### src/rtl/char_row_sequencer_if.sv
// rtl/char_row_sequencer_if.sv - text-row sequencer bus bundle (RAM, generator, pixel FIFO); blink_phase exists only under BLINK_EN
interface char_row_sequencer_if #(parameter int ADDR_W = 11);
  logic              start;
  logic [ADDR_W-1:0] row_base;
  logic [3:0]        ychar;
  logic              busy;
  logic              done;
  logic              mem_rd;
  logic [ADDR_W-1:0] mem_addr;
  logic [15:0]       mem_data;
  logic              cg_load;
  logic [3:0]        cg_ychar;
  logic [7:0]        cg_index;
  logic              cg_xsize, cg_ysize, cg_xpart, cg_ypart;
  logic              cg_halftone, cg_underline, cg_invert;
  logic [7:0]        cg_row_pixels;
  logic              pix_valid;
  logic [7:0]        pix_data;
  logic              pix_ready;
`ifdef BLINK_EN
  logic              blink_phase;

  modport master (
    input  start, row_base, ychar, mem_data, cg_row_pixels, pix_ready, blink_phase,
    output busy, done, mem_rd, mem_addr, cg_load, cg_ychar, cg_index, cg_xsize, cg_ysize,
           cg_xpart, cg_ypart, cg_halftone, cg_underline, cg_invert, pix_valid, pix_data
  );
  modport slave (
    output start, row_base, ychar, mem_data, cg_row_pixels, pix_ready, blink_phase,
    input  busy, done, mem_rd, mem_addr, cg_load, cg_ychar, cg_index, cg_xsize, cg_ysize,
           cg_xpart, cg_ypart, cg_halftone, cg_underline, cg_invert, pix_valid, pix_data
  );
`else
  modport master (
    input  start, row_base, ychar, mem_data, cg_row_pixels, pix_ready,
    output busy, done, mem_rd, mem_addr, cg_load, cg_ychar, cg_index, cg_xsize, cg_ysize,
           cg_xpart, cg_ypart, cg_halftone, cg_underline, cg_invert, pix_valid, pix_data
  );
  modport slave (
    output start, row_base, ychar, mem_data, cg_row_pixels, pix_ready,
    input  busy, done, mem_rd, mem_addr, cg_load, cg_ychar, cg_index, cg_xsize, cg_ysize,
           cg_xpart, cg_ypart, cg_halftone, cg_underline, cg_invert, pix_valid, pix_data
  );
`endif
endinterface

### src/rtl/char_row_sequencer.sv
// rtl/char_row_sequencer.sv - walks one text row per scanline, drives the character generator, queues slices; BLINK_EN adds blink
module char_row_sequencer #(
  parameter int COLUMNS    = 80,
  parameter int ADDR_W     = 11,
  parameter int CG_LATENCY = 5
) (
  input  logic clk,
  input  logic reset,
  char_row_sequencer_if.master bus
);
  localparam int COL_W = (COLUMNS > 1) ? $clog2(COLUMNS) : 1;
  localparam int CNT_W = $clog2(CG_LATENCY + 1);

  typedef enum logic [2:0] {IDLE, FETCH, READ, LOAD, WAIT, PUSH} state_t;

  state_t            state;
  logic [COL_W-1:0]  col;
  logic [ADDR_W-1:0] base;
  logic [3:0]        ychar_q;
  logic [13:0]       word;
  logic              xpart;
  logic              reuse;
  logic [CNT_W-1:0]  cnt;
  logic              busy_q, done_q, mem_rd_q, cg_load_q;
  logic [ADDR_W-1:0] mem_addr_q;

  logic [7:0] fifo_mem [2];
  logic       wr_ptr, rd_ptr;
  logic [1:0] count;
  logic       push, pop, next_reuse;
  logic [13:0] fetched;

  assign push       = (state == PUSH) && (count != 2'd2);
  assign pop        = bus.pix_ready && (count != 2'd0);
  assign next_reuse = word[8] & ~xpart;

  // Blinking cells collapse to a blank, non-underlined glyph; colours/other attributes survive.
  always_comb begin
    fetched = bus.mem_data[13:0];
`ifdef BLINK_EN
    if (bus.mem_data[14] && !bus.blink_phase) begin
      fetched[7:0] = 8'h20;
      fetched[12]  = 1'b0;
    end
`endif
  end

  always_ff @(posedge clk) begin
    if (reset) begin
      state      <= IDLE;
      col        <= '0;
      base       <= '0;
      ychar_q    <= '0;
      word       <= '0;
      xpart      <= 1'b0;
      reuse      <= 1'b0;
      cnt        <= '0;
      busy_q     <= 1'b0;
      done_q     <= 1'b0;
      mem_rd_q   <= 1'b0;
      cg_load_q  <= 1'b0;
      mem_addr_q <= '0;
    end else begin
      done_q    <= 1'b0;
      mem_rd_q  <= 1'b0;
      cg_load_q <= 1'b0;
      case (state)
        IDLE: if (bus.start) begin
          base       <= bus.row_base;
          ychar_q    <= bus.ychar;
          col        <= '0;
          busy_q     <= 1'b1;
          reuse      <= 1'b0;
          mem_rd_q   <= 1'b1;
          mem_addr_q <= bus.row_base;
          state      <= FETCH;
        end
        FETCH: if (reuse) begin
          xpart     <= 1'b1;
          cg_load_q <= 1'b1;
          state     <= LOAD;
        end else begin
          state <= READ;
        end
        READ: begin
          word      <= fetched;
          xpart     <= 1'b0;
          cg_load_q <= 1'b1;
          state     <= LOAD;
        end
        LOAD: begin
          cnt   <= CNT_W'(1);
          state <= (CG_LATENCY == 1) ? PUSH : WAIT;
        end
        // The cg_load cycle counts as the first latency clock.
        WAIT: if (cnt == CNT_W'(CG_LATENCY - 1)) state <= PUSH;
              else cnt <= cnt + CNT_W'(1);
        PUSH: if (push) begin
          if (col == COL_W'(COLUMNS - 1)) begin
            done_q <= 1'b1;
            busy_q <= 1'b0;
            state  <= IDLE;
          end else begin
            col        <= col + COL_W'(1);
            reuse      <= next_reuse;
            mem_rd_q   <= ~next_reuse;
            mem_addr_q <= base + ADDR_W'(col) + ADDR_W'(1);
            state      <= FETCH;
          end
        end
        default: state <= IDLE;
      endcase
    end
  end

  always_ff @(posedge clk) begin
    if (reset) begin
      fifo_mem[0] <= '0;
      fifo_mem[1] <= '0;
      wr_ptr      <= 1'b0;
      rd_ptr      <= 1'b0;
      count       <= '0;
    end else begin
      if (push) begin
        fifo_mem[wr_ptr] <= bus.cg_row_pixels;
        wr_ptr           <= ~wr_ptr;
      end
      if (pop) rd_ptr <= ~rd_ptr;
      count <= count + {1'b0, push} - {1'b0, pop};
    end
  end

  assign bus.busy         = busy_q;
  assign bus.done         = done_q;
  assign bus.mem_rd       = mem_rd_q;
  assign bus.mem_addr     = mem_addr_q;
  assign bus.cg_load      = cg_load_q;
  assign bus.cg_ychar     = ychar_q;
  assign bus.cg_index     = word[7:0];
  assign bus.cg_xsize     = word[8];
  assign bus.cg_ysize     = word[9];
  assign bus.cg_ypart     = word[10];
  assign bus.cg_halftone  = word[11];
  assign bus.cg_underline = word[12];
  assign bus.cg_invert    = word[13];
  assign bus.cg_xpart     = xpart;
  assign bus.pix_valid    = (count != 2'd0);
  assign bus.pix_data     = fifo_mem[rd_ptr];
endmodule

### src/flat_wrapper.sv
// flat-port wrapper written by rule: the top's interface ports become plain ports
module char_row_sequencer_flat 
#(
  parameter int COLUMNS    = 80,
  parameter int ADDR_W     = 11,
  parameter int CG_LATENCY = 5
)
  (clk, reset, bus_start, bus_row_base, bus_ychar, bus_mem_data, bus_cg_row_pixels, bus_pix_ready, bus_busy, bus_done, bus_mem_rd, bus_mem_addr, bus_cg_load, bus_cg_ychar, bus_cg_index, bus_cg_xsize, bus_cg_ysize, bus_cg_xpart, bus_cg_ypart, bus_cg_halftone, bus_cg_underline, bus_cg_invert, bus_pix_valid, bus_pix_data);
  char_row_sequencer_if #(.ADDR_W(ADDR_W)) bus_i ();
  input  logic clk;
  input  logic reset;
  input wire logic [$bits(bus_i.start)-1:0] bus_start;
  input wire logic [$bits(bus_i.row_base)-1:0] bus_row_base;
  input wire logic [$bits(bus_i.ychar)-1:0] bus_ychar;
  input wire logic [$bits(bus_i.mem_data)-1:0] bus_mem_data;
  input wire logic [$bits(bus_i.cg_row_pixels)-1:0] bus_cg_row_pixels;
  input wire logic [$bits(bus_i.pix_ready)-1:0] bus_pix_ready;
  output wire logic [$bits(bus_i.busy)-1:0] bus_busy;
  output wire logic [$bits(bus_i.done)-1:0] bus_done;
  output wire logic [$bits(bus_i.mem_rd)-1:0] bus_mem_rd;
  output wire logic [$bits(bus_i.mem_addr)-1:0] bus_mem_addr;
  output wire logic [$bits(bus_i.cg_load)-1:0] bus_cg_load;
  output wire logic [$bits(bus_i.cg_ychar)-1:0] bus_cg_ychar;
  output wire logic [$bits(bus_i.cg_index)-1:0] bus_cg_index;
  output wire logic [$bits(bus_i.cg_xsize)-1:0] bus_cg_xsize;
  output wire logic [$bits(bus_i.cg_ysize)-1:0] bus_cg_ysize;
  output wire logic [$bits(bus_i.cg_xpart)-1:0] bus_cg_xpart;
  output wire logic [$bits(bus_i.cg_ypart)-1:0] bus_cg_ypart;
  output wire logic [$bits(bus_i.cg_halftone)-1:0] bus_cg_halftone;
  output wire logic [$bits(bus_i.cg_underline)-1:0] bus_cg_underline;
  output wire logic [$bits(bus_i.cg_invert)-1:0] bus_cg_invert;
  output wire logic [$bits(bus_i.pix_valid)-1:0] bus_pix_valid;
  output wire logic [$bits(bus_i.pix_data)-1:0] bus_pix_data;
  assign bus_i.start = bus_start;
  assign bus_i.row_base = bus_row_base;
  assign bus_i.ychar = bus_ychar;
  assign bus_i.mem_data = bus_mem_data;
  assign bus_i.cg_row_pixels = bus_cg_row_pixels;
  assign bus_i.pix_ready = bus_pix_ready;
  assign bus_busy = bus_i.busy;
  assign bus_done = bus_i.done;
  assign bus_mem_rd = bus_i.mem_rd;
  assign bus_mem_addr = bus_i.mem_addr;
  assign bus_cg_load = bus_i.cg_load;
  assign bus_cg_ychar = bus_i.cg_ychar;
  assign bus_cg_index = bus_i.cg_index;
  assign bus_cg_xsize = bus_i.cg_xsize;
  assign bus_cg_ysize = bus_i.cg_ysize;
  assign bus_cg_xpart = bus_i.cg_xpart;
  assign bus_cg_ypart = bus_i.cg_ypart;
  assign bus_cg_halftone = bus_i.cg_halftone;
  assign bus_cg_underline = bus_i.cg_underline;
  assign bus_cg_invert = bus_i.cg_invert;
  assign bus_pix_valid = bus_i.pix_valid;
  assign bus_pix_data = bus_i.pix_data;
  char_row_sequencer #(.COLUMNS(COLUMNS), .ADDR_W(ADDR_W), .CG_LATENCY(CG_LATENCY)) u_core (.clk(clk), .reset(reset), .bus(bus_i));
endmodule
### config.mk
export PLATFORM = asap7
export DESIGN_NAME = char_row_sequencer_flat
export DESIGN_NICKNAME = d
export VERILOG_FILES = /design/src/rtl/char_row_sequencer_if.sv /design/src/rtl/char_row_sequencer.sv /design/src/flat_wrapper.sv
export SDC_FILE = /design/constraint.sdc
export NUM_CORES = 1
export LEC_CHECK = 0
export BUFFER_PORTS_ARGS = -buffer_cell BUFx4_ASAP7_75t_R
export CAP_MARGIN = 10
export CORE_UTILIZATION = 40
export CORNER = BC
export DETAILED_ROUTE_END_ITERATION = 12
export PLACE_DENSITY = 0.69
export SYNTH_ARGS = -nofsm -noshare
export SYNTH_HDL_FRONTEND = slang
export SYNTH_SLANG_ARGS = --single-unit
export TNS_END_PERCENT = 30
### constraint.sdc
# times in ps, capacitances in fF
create_clock -name clk -period 332 [get_ports clk]
set_clock_uncertainty 15 [all_clocks]
set_input_delay 33.2 -clock clk [delete_from_list [all_inputs] [get_ports clk]]
set_output_delay 33.2 -clock clk [all_outputs]
set_load 3 [all_outputs]
* Word-level counts from Yosys, hierarchy flattened
Memory sizes are Yosys's and may differ from the RTL's. A register that Yosys moved wholly into a read port is not among the register bits.
Cells that the tools add are included.
** Storage, ports and cells
- Register bits after elaboration :: 63
- RAM bits :: 16
- Input port bits :: 43
- Output and inout port bits :: 43
- Word-level logic and storage cells :: 103
- Memories :: 1
** Operators by class
- Add/sub/neg operators :: 6
- Eq/ne operators :: 15
- Multiplexer cells :: 43
- Bitwise operators :: 7
- Reductions and logical operators :: 15
** Memory list
- u_core.fifo_mem :: words 2, width 8, read ports 1, clocked after Yosys merged registers in 1, write ports 2, RTL line char_row_sequencer.sv:27 : logic [7:0] fifo_mem [2];
** Operators by type and width (count)
- 11-bit two-way mux :: 3
- 1-bit two-way mux :: 23
- 11-bit case mux with 2 select lines :: 1
- 7-bit two-way mux :: 3
- 3-bit case mux with 6 select lines :: 1
- 7-bit case mux with 2 select lines :: 1
- 3-bit two-way mux :: 4
- 11-bit by 1-bit adder with 11-bit output, second input constant :: 1
- 11-bit by 7-bit adder with 11-bit output :: 1
- 2-bit inequality test, second input constant :: 5
- 1-bit case mux with 2 select lines :: 5
- 3-bit == test, second input constant :: 3
- 8-bit two-way mux :: 1
- 4-bit AND reduction :: 2
- 2-bit nonzero test :: 4
- 8-bit OR reduction :: 1
- 7-bit by 1-bit adder with 7-bit output, second input constant :: 1
- 7-bit == test, second input constant :: 1
- 3-bit by 2-bit == test with 1-bit output, second input constant :: 2
- 2-bit by 1-bit inequality test with 1-bit output, second input constant :: 3
- 1-bit inverter :: 6
- 3-bit case mux with 2 select lines :: 1
- 2-bit AND reduction :: 3
- 3-bit by 1-bit adder with 3-bit output, second input constant :: 1
- other kinds (8) :: 9

* Logic depth before layout (Yosys ltp)
Gate-level depths: netlist of the first run.
- Depth in word-level cells :: 7
- Gate-level depth with buffers :: 9
- Mapped depth without buffers :: 8

* Worst setup path after synthesis of the first run
OpenSTA, ideal clock, no wires.
- Path type :: register to register
- From :: register u_core.col[2]
- To :: register u_core.mem_addr_q[2], in the netlist u_core.bus.mem_addr[2]
- Library setup time :: 15.1 ps
- Arrival time :: 224.2 ps
- Required time :: 301.9 ps
- Path slack :: 77.8 ps
- Cell stages (with the launch flop) :: 10
- Buffers on the path :: 3
- Clock period less this slack :: 254.2 ps
- Path through :: DFFHQNx1 BUFx6f OR4x1 OR4x1 OA211x2 BUFx3 NOR2x2 BUFx6f AND2x2 OA21x2
** Between the ends
- Longest elaborated chain between the ends :: 5
- Elaborated cells between the ends (all ways) :: 8
- Those cells by class :: add/sub (2); eq/ne (2); mux (3); reduce/logical (1)
** RTL lines
- start, declared :: RTL line char_row_sequencer.sv:17 : logic [COL_W-1:0] col;
- start signal, assigned :: RTL line char_row_sequencer.sv:104 : col <= col + COL_W'(1);
- 11-bit by 7-bit adder with 11-bit output :: RTL line char_row_sequencer.sv:107 : mem_addr_q <= base + ADDR_W'(col) + ADDR_W'(1);
- 11-bit by 1-bit adder with 11-bit output :: RTL line char_row_sequencer.sv:107
- 11-bit two-way mux :: RTL line char_row_sequencer.sv:99 : if (col == COL_W'(COLUMNS - 1)) begin
- 11-bit two-way mux :: RTL line char_row_sequencer.sv:98 : PUSH: if (push) begin
- 11-bit case mux with 2 select lines :: RTL line char_row_sequencer.sv:67 : case (state)
- end signal, assigned :: RTL line char_row_sequencer.sv:75 : mem_addr_q <= bus.row_base;
- end signal, assigned :: RTL line char_row_sequencer.sv:107
- end, declared :: RTL line char_row_sequencer.sv:25 : logic [ADDR_W-1:0] mem_addr_q;
Parallel ways exist; a longest one is shown, timed or not. The select of a mux whose other input is x is not followed.
A chain may end at the register's enable or synchronous reset.

* Worst setup path after layout of the first run
- From :: register u_core.col[0]
- To :: register u_core.mem_addr_q[6], in the netlist u_core.bus.mem_addr[6]
Same word-level chain as after synthesis.

==> results of run 1 <==
==> logic make-up (layout without fill, tap and decap cells) <==
family / count (synthesis) / count (layout) / share of synthesized area [%]
buf+inv: 105 / 225 / 9.68
compound gates: 143 / 143 / 27.5
xor+xnor: 14 / 14 / 3.71
fa+ha+maj: 4 / 4 / 0.987
simple gates: 133 / 133 / 19.6
flops: 80 / 80 / 38.5
==> placed cells by master, fill, tap and decap left out, types with 12 or more instances in the layout <==
cell type,n
OAI21x1,19
BUFx2,51
AND3x1,14
INVx1,70
BUFx4,92
DFFHQNx1,80
OR3x1,20
NAND2x1,55
AO21x1,17
OA21x2,34
OR2x2,12
OA211x2,43
==> path summary, 6_finish.rpt <==
check / from / endpoint / slack, ps / cells past startpoint
hold / removal: bus_row_base[8] / u_core.bus.mem_addr[8] / 5 / 4
hold reg to reg: u_core.bus.mem_addr[6] / u_core.bus.mem_addr[6] / 25 / 1
setup reg to reg: u_core.col[0] / u_core.bus.mem_addr[6] / 48 / 6
setup / recovery: u_core.col[0] / u_core.bus.mem_addr[6] / 48 / 6
==> metrics by stage <==
step / area, sq um / total power [W]
after floorplan: 60.6 / 0.000934
after global placement: 69.5 / 0.00104
after detailed placement: 69.5 / 0.00104
after CTS: 74.5 / 0.00128
after global routing: 74.7 / 0.00131
final: 74.7 / 0.00127
==> cell type report <==
type                    count  area (sq um)  area share (%)
clock buffers              11          1.22            1.64
clock inverters             4         0.350           0.468
inverters                  70          3.06            4.10
multi-input cells         294          31.4            42.0
flip-flops and latches     80          23.3            31.2
well taps                  90          2.62            3.51
repair buffers            140          12.8            17.1
==> synthesized netlist by cell type (all sizes together) (12+ instances only) <==
master	instances	area, sq um
NAND2	55	4.81
INV	70	3.06
AND3	14	1.22
AO21	17	1.49
OR3	20	1.75
BUF	35	2.80
OAI21	19	2.22
OA211	43	5.02
NOR2	12	1.11
OR2	12	1.05
OA21	34	3.47
DFFHQN	80	23.3
==> state kept, by name, indices dropped and copies added (netlist names), 2 cells and up, named ones only <==
signal               count
u_core.base             11
u_core.bus.cg_ychar      4
u_core.bus.mem_addr     11
u_core.cnt               3
u_core.col               7
u_core.count             2
u_core.fifo_mem         16
u_core.state             3
u_core.word             14
==> per-layer routing <==
metal  vias up  track usage (%)
M3         207             13.7
M7           -                0
M6           0                0
M5           0             2.77
M1        1833                -
M2        2388             15.3
M4          57             3.10
==> timing repair <==
action / in CTS / in global routing
hold buffers: 47 / 3
gates resized for setup: 0 / 0
hold endpoints to repair: 50 / 3
==> worst min-delay path, delay by kind of cell <==
kind                   cells  cell delay [ps]
AOI/OAI and AO/OA          2               19
buffers and inverters      2               29
==> power breakdown <==
part	internal [W]	switching (W)	total, W
logic	0.000268	0.000239	0.000507
registers	0.000476	0.0000594	0.000535
clock network	0.0000969	0.000131	0.000228
==> flow_summary.toml, run 1 <==
[run_status]
status = "complete, no violations"

[final_layout]
fillCellCount = 721
fin_nets = 639
drive_gt1_share_pct = 46.7
fin_cells = 689
area_growth_pct = 23.4
post-route-util_pct = 50.2
antenna_cells = 0

[global_route]
track_usage_pct = 7.12
grt_max_degree = 44
grt_pass1_vias = 4303
grt_first_pass_wirelength_um = 1920
grt-ovfl-total = 0

[route]
wl_m2_um = 469
wl_m4_um = 108
first_pass_iters = 4
routed_wl_um = 1180
route.m3.wl_um = 559
vias = 4485
routed_via_density = 6.51
drc_errors = 0
wl_per_cell_um = 1.71
top_layer_used = "M5"
ant_nets = 0
drt-initial-drc-count = 78

[floorplanning]
start_util_pct = 40.7
dieArea_sq_um = 205
io_pins = 86
rows = 45
die_w_um = 14.3
coreArea_sq_um = 149
fp.dieH_um = 14.3

[worst_setup_path]
cp_cell_sequence = "OR4x1, OR4x1, OA211x2, OR2x2, OA211x2, AOI211x1"
path_delay_family = "simple AND/OR/NAND/NOR gates"
cp_num_buf_inv = 0
cp_max_fo = 11
cp.required_ps = 352
critPathLaunchType = "flip-flop"
slowest_delay_ps = 55
cp.arrival_ps = 303
path_class = "flip-flop to flip-flop"
worstSetupEndpointType = "flip-flop"
cpMaxStageDelayCell = "DFFHQNx1"

[timing]
finalCriticalPeriod_ps = 284
tightest_slew_ps = 120
drv_slew = 0
fin_ws_ps = 48.2
hold_violations = 0
fin_crit_sh_pct = 85.5
setup_violations = 0
fmax_mhz = 3520
fin_setup_tns_ps = 0
rsz0062_at_grt = "no"
max-slew-margin-rel_pct = 62.4
hold_ws_ps = 5.35

[pwr]
ir_drop_uv = 3440
p_leak_nw = 48.1
powerDensity_nw_per_um2 = 17000

[place]
gp_congestion = 0.543
dpl.cell_count = 624
dp_hpwl_um = 816
dp_slack_ps = 51.1
io_buffers = 83

[cts]
cts_tree = "built"
cts_buffers = 9
cts-root-buf = "BUFx4"
cts_sinks = 80
clk_latency_ps = 48
cts.htree.levels = 3
clockBufferDepth = 2
path_clk_slew_ps = 19
postCtsSetupBuffers = 0

[yosys]
synth-main-ff-cell = "DFFHQNx1"
synth.distinct_cells = 37
syn_nets = 523
async_flop_share_pct = 0
yosysSeqAreaShare_pct = 38.5
synth_area_sq_um = 60.6
synth_warnings = 1
synth_cells = 479
synth.avg_cell_area_sq_um = 0.126
ys_seq_elements = 80

[worst_hold_path]
hp-class = "input port to flip-flop"

[run]
drv_cap = 0
Note: power is estimated with default switching activity, not from simulation.
==> inputs of run 2 (changes only) <==
--- a/config.mk
+++ b/config.mk
@@ -5,6 +5,7 @@
 export SDC_FILE = /design/constraint.sdc
 export NUM_CORES = 1
 export LEC_CHECK = 0
+export ABC_AREA = 1
 export BUFFER_PORTS_ARGS = -buffer_cell BUFx4_ASAP7_75t_R
 export CAP_MARGIN = 10
 export CORE_UTILIZATION = 40
==> flow_summary.toml, run 2 <==
[yosys]
synth_cells = 488
synth_xor_area_share_pct = 3.19
synth_compound_area_share_pct = 28.8
synthMostInstantiatedCell = "INVx1"
async_flop_share_pct = 0
synth.avg_cell_area_sq_um = 0.124
synth-simple-area-share_pct = 18.7
syn_nets = 532
synth_top_area_share_pct = 38.7
synth_common_cells = "INVx1, DFFHQNx1, NAND2x1"
synth.distinct_cells = 32
synth_area_leaders = "DFFHQNx1, OA21x2, NAND2x1"
synth_warnings = 1
ys_seq_elements = 80
synth_fa_ha_area_share_pct = 0.774
synth_area_sq_um = 60.3
yosysSeqAreaShare_pct = 38.7
synth_comb_area_leader = "compound AO/OA/AOI/OAI gates"
synth-main-ff-cell = "DFFHQNx1"
synth_top_area_cell = "DFFHQNx1"

[cts]
cts-root-buf = "BUFx4"
postCtsSetupBuffers = 0
cts_buffers = 9
cts_sinks = 80
clockBufferDepth = 2
clk_latency_ps = 49
cts.repair.resized = 0
path_clk_slew_ps = 20
cts_hold_buf = 64
cts_tree = "built"
cts.htree.levels = 3

[place]
dp_hpwl_um = 820
io_buffers = 83
gp_congestion = 0.534

[final_layout]
final_cell_mix = "BUFx4, INVx1, DFFHQNx1, BUFx2, NAND2x1"
mostFrequentLayoutCell = "BUFx4"
regMostFlops = "u_core.fifo_mem"
fin_nets = 674
area_growth_pct = 27.4
antenna_cells = 0
top_regs = "u_core.fifo_mem x16, u_core.word x14"
fillCellCount = 758
post-route-util_pct = 51.8
drive_gt1_share_pct = 43.0
largest_reg_flops = 16

[floorplanning]
fp.dieH_um = 14.3
io_pins = 86
rows = 45
start_util_pct = 40.7
die_w_um = 14.3
dieArea_sq_um = 204
coreArea_sq_um = 148

[route]
wl_per_cell_um = 1.60
vias = 4447
top_layer_used = "M5"
wl_m4_um = 82
route.m3.wl_um = 560
routed_wl_um = 1160
first_pass_iters = 3
drc_errors = 0
drt-initial-drc-count = 66
wl_m2_um = 470
ant_nets = 0
routed_via_density = 6.13

[run_status]
status = "complete, no violations"

[worst_setup_path]
rr_worst_depth = 8
cp_cell_sequence = "NOR2x2, NAND2x1, NAND2x1, NAND3x2, OAI21x1, INVx4, AO21x1, OA21x2"
path_class = "flip-flop to flip-flop"
r2r_start = "u_core.state[0]"
worstSetupEndpointType = "flip-flop"
cp.required_ps = 359
cp.arrival_ps = 310
cpMaxStageDelayCell = "DFFHQNx1"
critical_path.most_common_cell = "NAND2x1"
cp_max_fo = 15
r2r_slack_ps = 48
critPathLaunchType = "flip-flop"
slowest_delay_ps = 68
timing.rr.end = "u_core.bus.mem_addr[8]"

[timing]
drv_slew = 0
setup_violations = 0
max-slew-margin-rel_pct = 67.1
finalCriticalPeriod_ps = 284
rsz0062_at_grt = "no"
hold_violations = 0
fmax_mhz = 3530
fin_crit_sh_pct = 85.4
fin_setup_tns_ps = 0
tightest_slew_ps = 105

[pwr]
powerDensity_nw_per_um2 = 15600
p_leak_nw = 48.3
ir_drop_uv = 2930

[global_route]
track_usage_pct = 7.33
grt_max_degree = 44
grt_pass1_vias = 4433
grt-ovfl-total = 0
grt_first_pass_wirelength_um = 1960

[run]
drv_cap = 0

[worst_hold_path]
hp-class = "input port to flip-flop"
hold_start = "bus_ychar[1]"
min_to = "u_core.bus.cg_ychar[1]"
holdPathStages = 3
run 2: cell count changes after synthesis, sizes merged, moves of 17 or more:
cell	previous run	this run
NOR2	12	37
AO21	17	36
OR3	20	1
AOI21	9	28
INV	70	87
OA211	43	19
run 2: worst max-delay path by stage:
| stage | from | to | slack [ps] | cells after the start |
|---|---|---|---|---|
| 4_1_cts | u_core.state[0] | u_core.bus.mem_addr[8] | 50 | 8 |
| 3_5_place_dp | u_core.state[0] | u_core.bus.mem_addr[8] | 48 | 8 |
| 2_1_floorplan | u_core.col[0] | u_core.bus.mem_addr[1] | 93 | 9 |
| 5_1_grt | u_core.state[0] | u_core.bus.mem_addr[8] | 38 | 8 |
| 3_3_place_gp | u_core.state[0] | u_core.bus.mem_addr[8] | 52 | 8 |
| 6_report | u_core.state[0] | u_core.bus.mem_addr[8] | 48 | 8 |
run 2: routing by layer:
metal / GRT usage (%) / up-vias
M1: - / 1877
M2: 15.4 / 2332
M3: 14.5 / 180
M4: 2.83 / 58
M5: 3.07 / 0
M6: 0 / 0
M7: 0 / -
run 2: logic make-up after synthesis:
family          Yosys count
fa+ha+maj                 3
compound gates          162
xor+xnor                 12
flops                    80
simple gates            121
buf+inv                 110
run 2: layout make-up:
type | instances | area (sq um) | area share [%]
clock buffer | 10 | 1.36 | 1.76
timing repair buffer | 154 | 13.7 | 17.9
clock inverter | 6 | 0.802 | 1.04
multi-input combinational | 298 | 31.1 | 40.4
tap | 90 | 2.62 | 3.41
sequential | 80 | 23.3 | 30.4
inverter | 87 | 3.92 | 5.10
run 2: metrics by stage:
step | area, sq um | setup slack [ps] | std cells | total power [W] | hold slack (ps)
detailed placement | 70.0 | 47.5 | 644 | 0.000931 | 27.9
global route | 76.9 | 38.0 | 725 | 0.00124 | 0.771
global placement | 70.0 | 51.8 | 644 | 0.000927 | 27.7
floorplan | 60.3 | 92.9 | 488 | 0.000835 | 22.6
CTS | 76.8 | 50.1 | 724 | 0.00120 | 0.101
finish | 76.9 | 48.4 | 725 | 0.00120 | 4.34
run 2: where the power goes:
group	internal [W]	total, W	switching [W]
Clock	0.000119	0.000267	0.000148
Combinational	0.000221	0.000440	0.000219
Sequential	0.000448	0.000490	0.0000423
Total	0.000788	0.00120	0.000410
run 2: worst max-delay path, delay by kind of cell (launching register included):
kind,cells,cell delay [ps]
buf+inv,1,24
compound gates,3,59
simple gates,4,100
flops,1,68
==> inputs of run 3 (changes only) <==
==> constraint.sdc (replaced) <==
# times in ps, capacitances in fF
create_clock -name clk -period 335 [get_ports clk]
set_clock_uncertainty 15 [all_clocks]
set_input_delay 33.5 -clock clk [delete_from_list [all_inputs] [get_ports clk]]
set_output_delay 33.5 -clock clk [all_outputs]
set_load 3 [all_outputs]
==> flow_summary.toml, run 3 (synthesis results as in run 2) <==
[pwr]
ir_drop_uv = 4910
finalPower_w = 0.00119
powerDensity_nw_per_um2 = 15500
p_leak_nw = 48.2

[route]
top_layer_used = "M5"
vias = 4512
wl_m4_um = 91
wl_m2_um = 462
first_pass_iters = 4
routed_wl_um = 1170
drc_errors = 0
wl_per_cell_um = 1.61
ant_nets = 0
route.m3.wl_um = 563
routed_via_density = 6.25
drt-initial-drc-count = 67

[floorplanning]
io_pins = 86
start_util_pct = 40.7
fp.dieH_um = 14.3
dieArea_sq_um = 204
rows = 45
die_w_um = 14.3
coreArea_sq_um = 148

[worst_setup_path]
cp-startpoint = "u_core.state[0]"
rr_worst_depth = 8
cp.arrival_ps = 310
worstSetupEndpointType = "flip-flop"
critPathLaunchType = "flip-flop"
path_class = "flip-flop to flip-flop"
cp.required_ps = 362
cp_max_fo = 15
r2r_start = "u_core.state[0]"
r2r_slack_ps = 52

[global_route]
grt_pass1_vias = 4429
grt_max_degree = 44
grt-ovfl-total = 0
track_usage_pct = 7.16
grt_first_pass_wirelength_um = 1930

[timing]
hold_ws_ps = 4.95
fin_setup_tns_ps = 0
drv_slew = 0
tightest_slew_ps = 106
finalCriticalPeriod_ps = 283
max-slew-margin-rel_pct = 66.8
fmax_mhz = 3530
fin_crit_sh_pct = 84.6
hold_violations = 0
setup_violations = 0
rsz0062_at_grt = "no"
fin_ws_ps = 51.7

[cts]
cts_sinks = 80
path_clk_slew_ps = 22
cts_hold_buf = 64
clk_latency_ps = 49
postCtsSetupBuffers = 0
clockBufferDepth = 2
cts-root-buf = "BUFx4"
cts.htree.levels = 3
cts.repair.resized = 0
cts_buffers = 9
cts_tree = "built"

[run_status]
status = "complete, no violations"

[final_layout]
final_cell_mix = "BUFx4, INVx1, DFFHQNx1, BUFx2, NAND2x1"
regMostFlops = "u_core.fifo_mem"
fin_cells = 722
drive_gt1_share_pct = 42.7
antenna_cells = 0
mostFrequentLayoutCell = "BUFx4"
largest_reg_flops = 16
fillCellCount = 743
fin_nets = 671
top_regs = "u_core.fifo_mem x16, u_core.word x14"
area_growth_pct = 27.9

[place]
io_buffers = 83
dp_hpwl_um = 819
dp_slack_ps = 54.5
gp_congestion = 0.532
dpl.cell_count = 642

[worst_hold_path]
hp-class = "input port to flip-flop"
holdPathStages = 3
hold_start = "bus_ychar[1]"

[run]
drv_cap = 0
run 3: cell types whose count changed in the layout (fill, tap and decap cells not counted), sizes merged:
cell	delta
INV	-2
CKINVDC	+2
BUF	-3
run 3: layer usage:
layer | vias up | track usage, %
M2 | 2399 | 14.7
M1 | 1871 | -
M3 | 186 | 14.4
M4 | 56 | 2.85
M6 | 0 | 0
M5 | 0 | 3.01
M7 | - | 0
run 3: worst paths after layout:
check                                               to
worst max-delay path            u_core.bus.mem_addr[8]
worst min-delay path            u_core.bus.cg_ychar[1]
worst max register to register  u_core.bus.mem_addr[8]
worst min register to register   u_core.fifo_mem[0][2]
run 3: power by group:
part	leakage [nW]	total, W	internal, W	switching, W
combinational	33.4	0.000433	0.000216	0.000217
clock	1.69	0.000276	0.000121	0.000155
sequential	13.1	0.000486	0.000444	0.0000419
run 3: area by class of cell:
cell class,count,area [sq um],area share [%]
Clock buffer,10,1.36,1.76
Clock inverter,6,1.30,1.68
Inverter,87,3.92,5.09
Multi-Input combinational cell,298,31.1,40.3
Sequential cell,80,23.3,30.3
Tap cell,90,2.62,3.40
Timing Repair Buffer,151,13.5,17.5
run 3: metrics by stage:
stage	instance area (sq um)	util, %
after floorplan	60.3	-
final	77.1	52.0
after detailed placement	69.8	47.1
after global routing	77.1	52.0
after CTS	77.1	52.0
after global placement	69.8	47.1
run 3: critical path, cell delays in order (launching register included):
cell      delay [ps]
DFFHQNx1          67
INVx4             13
AND3x2            38
NAND2x2           16
NAND3x2           13
OAI21x1           37
INVx4             30
AO21x1            18
OA21x2            15
